## src/rtl/microroc_sc_pkg.sv

```systemverilog
// Shared definitions for the Microroc slow-control / read-register loader:
// FSM encoding, frame lengths, SC frame field offsets and frame builders.
package microroc_sc_pkg;

  typedef enum logic [1:0] {
    IDLE        = 2'd0,
    RESET_CHAIN = 2'd1,
    SHIFT       = 2'd2,
    DONE        = 2'd3
  } sc_state_e;

  localparam int SC_LENGTH = 286;
  localparam int RR_LENGTH = 64;

  // LSB position of each field inside the SC frame; bit SC_LENGTH-1 leaves first.
  localparam int DAC0_LSB  = 0;
  localparam int DAC1_LSB  = 10;
  localparam int DAC2_LSB  = 20;
  localparam int MASK_LSB  = 30;
  localparam int CTEST_LSB = 222;

  function automatic logic [SC_LENGTH-1:0] sc_frame(input logic [63:0]  ctest,
                                                    input logic [191:0] mask,
                                                    input logic [9:0]   dac2,
                                                    input logic [9:0]   dac1,
                                                    input logic [9:0]   dac0);
    logic [SC_LENGTH-1:0] f;
    f = '0;
    f[CTEST_LSB +: 64] = ctest;
    f[MASK_LSB +: 192] = mask;
    f[DAC2_LSB +: 10]  = dac2;
    f[DAC1_LSB +: 10]  = dac1;
    f[DAC0_LSB +: 10]  = dac0;
    return f;
  endfunction

  // The RR frame is MSB-aligned so both modes shift out of the same top bit.
  function automatic logic [SC_LENGTH-1:0] rr_frame(input logic [63:0] rr);
    logic [SC_LENGTH-1:0] f;
    f = '0;
    f[SC_LENGTH-1 -: RR_LENGTH] = rr;
    return f;
  endfunction

endpackage

```

## src/rtl/microroc_sc_loader_if.sv

```systemverilog
// Controller-side parameter inputs and ASIC-side shift-chain outputs of the loader.
interface microroc_sc_loader_if;
  logic         SCParameterLoad;
  logic         SCOrReadreg;
  logic [9:0]   Microroc10BitDac0;
  logic [9:0]   Microroc10BitDac1;
  logic [9:0]   Microroc10BitDac2;
  logic [191:0] MicrorocChannelMask;
  logic [63:0]  MicrorocCTestChannel;
  logic [63:0]  ReadregChannel;
  logic         SR_SELECT;
  logic         SR_RSTB;
  logic         SR_CK;
  logic         SR_IN;
  logic         Busy;
  logic         MicrorocConfigDone;

  modport master (
    output SCParameterLoad, SCOrReadreg, Microroc10BitDac0, Microroc10BitDac1,
           Microroc10BitDac2, MicrorocChannelMask, MicrorocCTestChannel, ReadregChannel,
    input  SR_SELECT, SR_RSTB, SR_CK, SR_IN, Busy, MicrorocConfigDone
  );

  modport slave (
    input  SCParameterLoad, SCOrReadreg, Microroc10BitDac0, Microroc10BitDac1,
           Microroc10BitDac2, MicrorocChannelMask, MicrorocCTestChannel, ReadregChannel,
    output SR_SELECT, SR_RSTB, SR_CK, SR_IN, Busy, MicrorocConfigDone
  );
endinterface

```

## src/rtl/sc_clk_phase_gen.sv

```systemverilog
// SR_CK phase generator: HALF_PERIOD cycles low then HALF_PERIOD cycles high per bit,
// with strobes on the first low cycle and the last high cycle; idles low when disabled.
module sc_clk_phase_gen #(
  parameter int HALF_PERIOD = 2
) (
  input  logic Clk,
  input  logic reset_n,
  input  logic en,
  output logic ck,
  output logic bit_start,
  output logic bit_end
);

  logic [7:0] cnt_r;
  logic       phase_r;
  logic       last_s;

  assign last_s = (cnt_r == 8'(HALF_PERIOD - 1));

  // Half-period counter and phase bit
  always_ff @(posedge Clk or negedge reset_n) begin
    if (!reset_n) begin
      cnt_r   <= 8'd0;
      phase_r <= 1'b0;
    end else if (!en) begin
      cnt_r   <= 8'd0;
      phase_r <= 1'b0;
    end else if (last_s) begin
      cnt_r   <= 8'd0;
      phase_r <= ~phase_r;
    end else begin
      cnt_r   <= cnt_r + 8'd1;
    end
  end

  assign ck        = phase_r;
  assign bit_start = en & ~phase_r & (cnt_r == 8'd0);
  assign bit_end   = en & phase_r & last_s;

endmodule

```

## src/rtl/microroc_sc_loader.sv

```systemverilog
// Latches the DAC/mask/CTest or read-register parameters on a load request and
// serializes them MSB first into the Microroc shift chain, then pulses ConfigDone.
module microroc_sc_loader
  import microroc_sc_pkg::*;
#(
  parameter int HALF_PERIOD = 2,
  parameter int RST_CYCLES  = 8
) (
  input  logic                 Clk,
  input  logic                 reset_n,
  microroc_sc_loader_if.slave  bus
);

  sc_state_e            state_r, state_s;
  logic                 load_q_r, armed_r, req_s, accept_s;
  logic [7:0]           rst_cnt_r;
  logic [8:0]           bit_cnt_r;
  logic [SC_LENGTH-1:0] frame_r;
  logic                 sel_r, rstb_r, busy_r, done_r;
  logic                 sr_ck_s, bit_end_s, unused_bit_start_s;

  // armed_r keeps a level held high across reset from looking like a fresh edge.
  assign req_s    = bus.SCParameterLoad & ~load_q_r & armed_r;
  assign accept_s = (state_r == IDLE) & req_s;

  // Load request edge detector
  always_ff @(posedge Clk or negedge reset_n) begin
    if (!reset_n) begin
      load_q_r <= 1'b0;
      armed_r  <= 1'b0;
    end else begin
      load_q_r <= bus.SCParameterLoad;
      armed_r  <= armed_r | ~bus.SCParameterLoad;
    end
  end

  // FSM state register
  always_ff @(posedge Clk or negedge reset_n) begin
    if (!reset_n) begin
      state_r <= IDLE;
    end else begin
      state_r <= state_s;
    end
  end

  // FSM next-state logic
  always_comb begin
    state_s = state_r;
    case (state_r)
      IDLE: begin
        if (req_s) state_s = RESET_CHAIN;
        else       state_s = IDLE;
      end
      RESET_CHAIN: begin
        if (rst_cnt_r == 8'(RST_CYCLES - 1)) state_s = SHIFT;
        else                                 state_s = RESET_CHAIN;
      end
      SHIFT: begin
        if (bit_end_s && (bit_cnt_r == 9'd0)) state_s = DONE;
        else                                  state_s = SHIFT;
      end
      DONE:    state_s = IDLE;
      default: state_s = IDLE;
    endcase
  end

  // Status outputs are registered from the next state so they line up with it
  always_ff @(posedge Clk or negedge reset_n) begin
    if (!reset_n) begin
      sel_r  <= 1'b1;
      rstb_r <= 1'b1;
      busy_r <= 1'b0;
      done_r <= 1'b0;
    end else begin
      rstb_r <= (state_s != RESET_CHAIN);
      busy_r <= (state_s == RESET_CHAIN) || (state_s == SHIFT);
      done_r <= (state_s == DONE);
      if (accept_s) sel_r <= bus.SCOrReadreg;
    end
  end

  // Shadow frame, chain-reset counter and bit counter
  always_ff @(posedge Clk or negedge reset_n) begin
    if (!reset_n) begin
      frame_r   <= '0;
      rst_cnt_r <= 8'd0;
      bit_cnt_r <= 9'd0;
    end else if (accept_s) begin
      frame_r   <= bus.SCOrReadreg ?
                   sc_frame(bus.MicrorocCTestChannel, bus.MicrorocChannelMask,
                            bus.Microroc10BitDac2, bus.Microroc10BitDac1,
                            bus.Microroc10BitDac0) :
                   rr_frame(bus.ReadregChannel);
      rst_cnt_r <= 8'd0;
    end else if (state_r == RESET_CHAIN) begin
      rst_cnt_r <= rst_cnt_r + 8'd1;
      bit_cnt_r <= sel_r ? 9'(SC_LENGTH - 1) : 9'(RR_LENGTH - 1);
    end else if (bit_end_s) begin
      // Zeros shift in, so SR_IN is already 0 when DONE is reached.
      frame_r <= {frame_r[SC_LENGTH-2:0], 1'b0};
      if (bit_cnt_r != 9'd0) bit_cnt_r <= bit_cnt_r - 9'd1;
    end
  end

  sc_clk_phase_gen #(.HALF_PERIOD(HALF_PERIOD)) u_phase (
    .Clk       (Clk),
    .reset_n   (reset_n),
    .en        (state_r == SHIFT),
    .ck        (sr_ck_s),
    .bit_start (unused_bit_start_s),
    .bit_end   (bit_end_s)
  );

  assign bus.SR_SELECT          = sel_r;
  assign bus.SR_RSTB            = rstb_r;
  assign bus.SR_CK              = sr_ck_s;
  assign bus.SR_IN              = frame_r[SC_LENGTH-1];
  assign bus.Busy               = busy_r;
  assign bus.MicrorocConfigDone = done_r;

endmodule

```

## src/flat_wrapper.sv

```systemverilog
// flat-port wrapper written by rule: the top's interface ports become plain ports
module microroc_sc_loader_flat import microroc_sc_pkg::*;
#(
  parameter int HALF_PERIOD = 2,
  parameter int RST_CYCLES  = 8
)
  (Clk, reset_n, bus_SCParameterLoad, bus_SCOrReadreg, bus_Microroc10BitDac0, bus_Microroc10BitDac1, bus_Microroc10BitDac2, bus_MicrorocChannelMask, bus_MicrorocCTestChannel, bus_ReadregChannel, bus_SR_SELECT, bus_SR_RSTB, bus_SR_CK, bus_SR_IN, bus_Busy, bus_MicrorocConfigDone);
  microroc_sc_loader_if bus_i ();
  input  logic Clk;
  input  logic reset_n;
  input wire logic [$bits(bus_i.SCParameterLoad)-1:0] bus_SCParameterLoad;
  input wire logic [$bits(bus_i.SCOrReadreg)-1:0] bus_SCOrReadreg;
  input wire logic [$bits(bus_i.Microroc10BitDac0)-1:0] bus_Microroc10BitDac0;
  input wire logic [$bits(bus_i.Microroc10BitDac1)-1:0] bus_Microroc10BitDac1;
  input wire logic [$bits(bus_i.Microroc10BitDac2)-1:0] bus_Microroc10BitDac2;
  input wire logic [$bits(bus_i.MicrorocChannelMask)-1:0] bus_MicrorocChannelMask;
  input wire logic [$bits(bus_i.MicrorocCTestChannel)-1:0] bus_MicrorocCTestChannel;
  input wire logic [$bits(bus_i.ReadregChannel)-1:0] bus_ReadregChannel;
  output wire logic [$bits(bus_i.SR_SELECT)-1:0] bus_SR_SELECT;
  output wire logic [$bits(bus_i.SR_RSTB)-1:0] bus_SR_RSTB;
  output wire logic [$bits(bus_i.SR_CK)-1:0] bus_SR_CK;
  output wire logic [$bits(bus_i.SR_IN)-1:0] bus_SR_IN;
  output wire logic [$bits(bus_i.Busy)-1:0] bus_Busy;
  output wire logic [$bits(bus_i.MicrorocConfigDone)-1:0] bus_MicrorocConfigDone;
  assign bus_i.SCParameterLoad = bus_SCParameterLoad;
  assign bus_i.SCOrReadreg = bus_SCOrReadreg;
  assign bus_i.Microroc10BitDac0 = bus_Microroc10BitDac0;
  assign bus_i.Microroc10BitDac1 = bus_Microroc10BitDac1;
  assign bus_i.Microroc10BitDac2 = bus_Microroc10BitDac2;
  assign bus_i.MicrorocChannelMask = bus_MicrorocChannelMask;
  assign bus_i.MicrorocCTestChannel = bus_MicrorocCTestChannel;
  assign bus_i.ReadregChannel = bus_ReadregChannel;
  assign bus_SR_SELECT = bus_i.SR_SELECT;
  assign bus_SR_RSTB = bus_i.SR_RSTB;
  assign bus_SR_CK = bus_i.SR_CK;
  assign bus_SR_IN = bus_i.SR_IN;
  assign bus_Busy = bus_i.Busy;
  assign bus_MicrorocConfigDone = bus_i.MicrorocConfigDone;
  microroc_sc_loader #(.HALF_PERIOD(HALF_PERIOD), .RST_CYCLES(RST_CYCLES)) u_core (.Clk(Clk), .reset_n(reset_n), .bus(bus_i));
endmodule
```

## config.mk

```make
export PLATFORM = ihp-sg13g2
export DESIGN_NAME = microroc_sc_loader_flat
export DESIGN_NICKNAME = d
export VERILOG_FILES = /design/src/rtl/microroc_sc_pkg.sv /design/src/rtl/microroc_sc_loader_if.sv /design/src/rtl/sc_clk_phase_gen.sv /design/src/rtl/microroc_sc_loader.sv /design/src/flat_wrapper.sv
export SDC_FILE = /design/constraint.sdc
export NUM_CORES = 1
export LEC_CHECK = 0
export ABC_AREA = 1
export BUFFER_PORTS_ARGS = -buffer_cell sg13g2_buf_2
export CORE_ASPECT_RATIO = 0.5
export CORE_MARGIN = 20
export CORE_UTILIZATION = 47
export DETAILED_ROUTE_END_ITERATION = 8
export GPL_TIMING_DRIVEN = 0
export PLACE_DENSITY_LB_ADDON = 0.05
export SLEW_MARGIN = 40
export SYNTH_ARGS = -nofsm -noshare
export SYNTH_HDL_FRONTEND = slang
export SYNTH_SLANG_ARGS = --single-unit
```

## constraint.sdc

```tcl
create_clock -name Clk -period 1.45 [get_ports Clk]
set_input_delay 0.145 -clock Clk [delete_from_list [all_inputs] [get_ports Clk]]
set_output_delay 0.145 -clock Clk [all_outputs]
set_load 0.005 [all_outputs]
```

After elaboration in Yosys (flattened, before gate mapping)
Index checks and enable logic that the tools add are counted.
- bits in registers: 320
- input port bits: 354
- output and inout port bits: 6
- word-level logic and storage cells: 65
- add/sub/neg operators: 3
- eq/ne operators: 11
- multiplexer cells: 18
- bitwise gates (word level): 10
- reduce and logical (&&, ||, !) cells: 11
- operator list (operator ; count):
    two-way mux 286 bit ; 4
    two-way mux 9 bit ; 4
    two-way mux 8 bit ; 4
    adder 8 x 1 -> 8 bit (second input constant) ; 2
    zero test 9 bit ; 1
    nonzero test 9 bit ; 1
    subtractor 9 x 1 -> 9 bit (second input constant) ; 1
    == test 2 bit (second input constant) ; 4
    == test 8 x 1 -> 1 bit (second input constant) ; 1
    == test 8 x 3 -> 1 bit (second input constant) ; 1
    one-hot mux 2 bit (4 select lines) ; 1
    nonzero test 2 bit ; 4
    != test 2 x 1 -> 1 bit (second input constant) ; 3
    AND 1 bit ; 5
    == test 2 x 1 -> 1 bit (second input constant) ; 2
    two-way mux 1 bit ; 4
    NOT 1 bit ; 4
    AND reduction 3 bit ; 1
    zero test 2 bit ; 1
    two-way mux 2 bit ; 1
    AND reduction 2 bit ; 1
    logical AND 1 bit ; 1
    logical OR 1 bit ; 1
    OR 1 bit ; 1

Logic depth before layout (Yosys ltp)
- depth in word-level cells: 8
- gate-level depth with buffers: 11
- depth with buffers taken out: 9

Hierarchy
Synthesis repeated with hierarchy kept, for this count alone.
- cell total of the unflattened synthesis: 1548
- area total of the unflattened synthesis: 26515.8 um^2
- by module, submodules not included (module ; instances ; cells an instance ; area each (um^2) ; sequential area each (um^2)):
    microroc_sc_loader ; 1 ; 1498 ; 25726.5 ; 15235.5
    sc_clk_phase_gen ; 1 ; 50 ; 789.3 ; 440.9

Worst setup path before layout
OpenSTA, ideal clock, no wires.
- path type: reg2reg
- start: register u_core.bit_cnt_r[0]
- end: register u_core.bit_cnt_r[1]
- library setup time: 119 ps
- arrival: 1023 ps
- required time: 1331 ps
- slack: 308 ps
- stages on the path, launching flop included: 10
- buffers on the path: 1
- clock period less this slack: 1142 ps
- cell sequence: dfrbpq_1 > nor2_2 > nand4_1 > nor3_2 > nand3_1 > buf_4 > nand2_2 > nand2_2 > nand2_1 > nand2_1
- word-level cells in the longest chain between the ends: 4
- elaborated cells between the ends (all ways): 7
- those cells by class: add/sub (1); mux (3); reduce/logical (3)
- RTL lines (element ; RTL line ; source):
    start: declaration ; microroc_sc_loader.sv:17 ; logic [8:0] bit_cnt_r;
    start signal: assignment ; microroc_sc_loader.sv:97 ; bit_cnt_r <= sel_r ? 9'(SC_LENGTH - 1) : 9'(RR_LENGTH - 1);
    start signal: assignment ; microroc_sc_loader.sv:101 ; if (bit_cnt_r != 9'd0) bit_cnt_r <= bit_cnt_r - 9'd1;
    subtractor 9 x 1 -> 9 bit ; microroc_sc_loader.sv:101 ;
    two-way mux 9 bit ; microroc_sc_loader.sv:101 ;
    two-way mux 9 bit ; microroc_sc_loader.sv:98 ; end else if (bit_end_s) begin
    two-way mux 9 bit ; microroc_sc_loader.sv:95 ; end else if (state_r == RESET_CHAIN) begin
Parallel ways exist; a longest one is shown, timed or not. The select of a mux whose other input is x is not followed.
A chain may end at the register's enable or synchronous reset.

Worst setup path in the final report
- start: register u_core.u_phase.cnt_r[4]
- end: register u_core.frame_r[183]
- word-level cells in the longest chain between the ends: 4
- RTL lines (element ; RTL line ; source):
    start: declaration ; sc_clk_phase_gen.sv:14 ; logic [7:0] cnt_r;
    start signal: assignment ; sc_clk_phase_gen.sv:32 ; cnt_r <= cnt_r + 8'd1;
    == test 8 x 1 -> 1 bit ; sc_clk_phase_gen.sv:18 ; assign last_s = (cnt_r == 8'(HALF_PERIOD - 1));
    AND 1 bit ; sc_clk_phase_gen.sv:38 ; assign bit_end = en & phase_r & last_s;
    nonzero test 2 bit (no line) ; n/a ;
    AND reduction 2 bit (no line) ; n/a ;
    end signal: assignment ; microroc_sc_loader.sv:89 ; frame_r <= bus.SCOrReadreg ?
    end signal: assignment ; microroc_sc_loader.sv:100 ; frame_r <= {frame_r[SC_LENGTH-2:0], 1'b0};
    end: declaration ; microroc_sc_loader.sv:18 ; logic [SC_LENGTH-1:0] frame_r;
No other way between the ends.

==> results.toml <==
[run_status]
status = "complete, but fails checks"
failed_checks = "setup timing"

[global_route]
antenna_found_initial = 0
first_global_vias = 14200
grt_overflow = 0
grt_max_degree = 9
grt_usage_pct = 10.9
grt_pass1_wl_um = 102000

[sta]
fmax_mhz = 681
worst_pin_slew_ns = 0.275
rsz0062_at_grt = "yes"
setup_tns_ns = -0.0274
fin_ws_ns = -0.0189
finalMaxSlewViolations = 0
fin_crit_ns = 1.47
finalCritPeriodShare_pct = 101
setup_viol = 4
fin_skew_ns = 0.00640
max-slew-margin-rel_pct = 89.0
drv_fanout = 0
hold_violations = 0

[routing]
drt-total-wl_um = 70200
vias = 14200
dr.pass1.iters = 4
vias_per_cell = 6.34
wire_per_inst_um = 31.4
ant_nets = 0
drc_errors = 0
drt-initial-drc-count = 951

[cts]
cts_num_sinks = 320
clk_latency_ns = 0.27
clockBufferDepth = 3
clk_pin_slew_ns = 0.02
htreeDepth = 3
root_buffer = "buf_16"
cts_tree = "built"
cts_made_buffers = 49

[floorplan]
ios = 360
coreArea_um2 = 56200
die_y_um = 209
initial_utilization_pct = 47.9
rows = 44
taps = 0
die_area_um2 = 79100
die_x_um = 378

[placement]
dp_hpwl_um = 53200
dpl.cell_count = 2138
dp_slack_ns = -0.875
place_area_um2 = 31500
gp_congestion = 0.533
port-buffer-count = 359

[logic_synthesis]
synth.distinct_cells = 25
synth_top_flop_cell = "dfrbpq_1"
synth.cell_area_um2 = 26900
synth.most_common_cell = "dfrbpq_1"
synthesis.nets = 1942
netlist.area_leader.share_pct = 58.3
postSynthAreaPerCell_um2 = 16.9
synthCells = 1588
ys_ff_latch = 320
synthTopCellsByCount = "dfrbpq_1, nor2_1, a21oi_1"
synth_warnings = 1
seq_area_frac_synth_pct = 58.3
synth_top_cell_by_area = "dfrbpq_1"
synth_area_leaders = "dfrbpq_1, a22oi_1, a21oi_1"

[layout]
syn2layout_area_growth_pct = 41.3
fin_cells = 2234
drive_gt1_share_pct = 35.3
seq_area_um2 = 15700
finalInstanceArea_um2 = 38000
multi_input_area_um2 = 10500
nNetsFinal = 2590
diodes = 0
nFillCells = 2652

[setup_path]
worstPathRequired_ns = 1.59
crit_type = "reg -> reg"
worst_ep_arrival_time_ns = 1.61
worst_setup_path_end_kind = "register"
path_max_fanout = 8
crit_path_start_kind = "register"

[power_and_ir_drop]
leakage_uw = 1.48
power_per_cell_area_nw_per_um2 = 523
vdd_drop_max_v = 0.00813

[flow_run]
max_cap_violations = 0

[min_path]
hp-class = "in -> reg"
repair_timing:
item,in CTS,in global routing
hold buffers,1,0
gates resized for setup,232,348
setup buffers,32,26
endpoints found under the hold margin,2,0
pin swaps,10,19
endpoints found under the setup margin,298,294
cloned,0,0
worst paths after layout:
check,start,end,slack (ns),depth (start not counted)
max,u_core.u_phase.cnt_r[4],u_core.frame_r[183],-0.02,14
min,bus_Microroc10BitDac0[0],u_core.frame_r[0],0.06,3
max reg2reg,u_core.u_phase.cnt_r[4],u_core.frame_r[183],-0.02,14
min reg2reg,u_core.u_phase.cnt_r[0],u_core.u_phase.cnt_r[0],0.28,1
max in group asynchronous,reset_n,u_core.frame_r[268],0.35,5
min in group asynchronous,reset_n,u_core.frame_r[226],0.45,3
critical path, stage by stage (launching register included):
cell	delay, ns
dfrbpq_2	0.19
inv_2	0.04
nand4_1	0.13
nor2_2	0.08
nand3_1	0.11
buf_1	0.10
nand2_2	0.08
buf_8	0.10
buf_16	0.08
buf_16	0.07
buf_16	0.08
buf_8	0.08
buf_8	0.07
nor2_1	0.04
a21oi_1	0.07
cell usage in the layout, fill, tap and decap left out, types with 11 or more instances in the layout:
cell,count
nor2b_1,29
dfrbpq_1,315
and2_1,30
buf_1,154
o21ai_1,47
a21oi_2,90
nand2_1,123
nor2_2,47
a221oi_1,27
nand3_1,16
a22oi_1,251
nor3_1,11
buf_16,98
a21oi_1,167
buf_4,48
buf_2,421
inv_1,30
buf_8,62
nor2_1,229
area by class of cell:
cell class / instances / share of cell area (%)
multi-input cells: 1093 / 27.7
inverters: 37 / 0.601
clock buffers: 49 / 5.85
flip-flops and latches: 320 / 41.3
repair buffers: 600 / 18.6
plain buffers: 135 / 6.00
cells by family (layout without fill, tap and decap cells):
group	after synthesis	count (layout)	synth area share (%)
AO/OA/AOI/OAI	582	582	21.8
AND/OR/NAND/NOR	508	508	14.6
flip-flops	320	320	58.3
buffers and inverters	175	821	5.05
XOR/XNOR	3	3	0.162
per-stage QoR:
stage | hold WS [ns] | total power, µW | utilization, %
5_1_grt | 0.0281 | 20300 | 67.6
6_report | 0.0638 | 19900 | 67.6
3_5_place_dp | 0.254 | 12500 | 56.1
2_1_floorplan | 0.177 | 12000 | -
4_1_cts | 0.0183 | 20000 | 62.3
3_3_place_gp | 0.252 | 12600 | 53.7
routing by layer:
metal	wire, µm	up-vias	GRT usage [%]
Metal2	41400	6602	29.8
Metal4	2270	3	0.0639
Metal5	19	-	0
Metal3	26600	336	15.1
Metal1	-	7218	-
state kept, by name (all words and copies together), names as in the netlist:
register / flops
u_core.state_r: 2
u_core.bus.Busy: 1
u_core.bit_cnt_r: 9
u_core.armed_r: 1
u_core.frame_r: 286
u_core.load_q_r: 1
u_core.u_phase.cnt_r: 8
u_core.bus.SR_RSTB: 1
u_core.rst_cnt_r: 8
u_core.u_phase.ck: 1
u_core.bus.MicrorocConfigDone: 1
u_core.bus.SR_SELECT: 1
power breakdown:
group / switching, µW / internal [µW]
logic: 242 / 262
registers: 0.416 / 11900
clock network: 2570 / 4920
total: 2810 / 17100
Power figures use the tool's default switching activity.
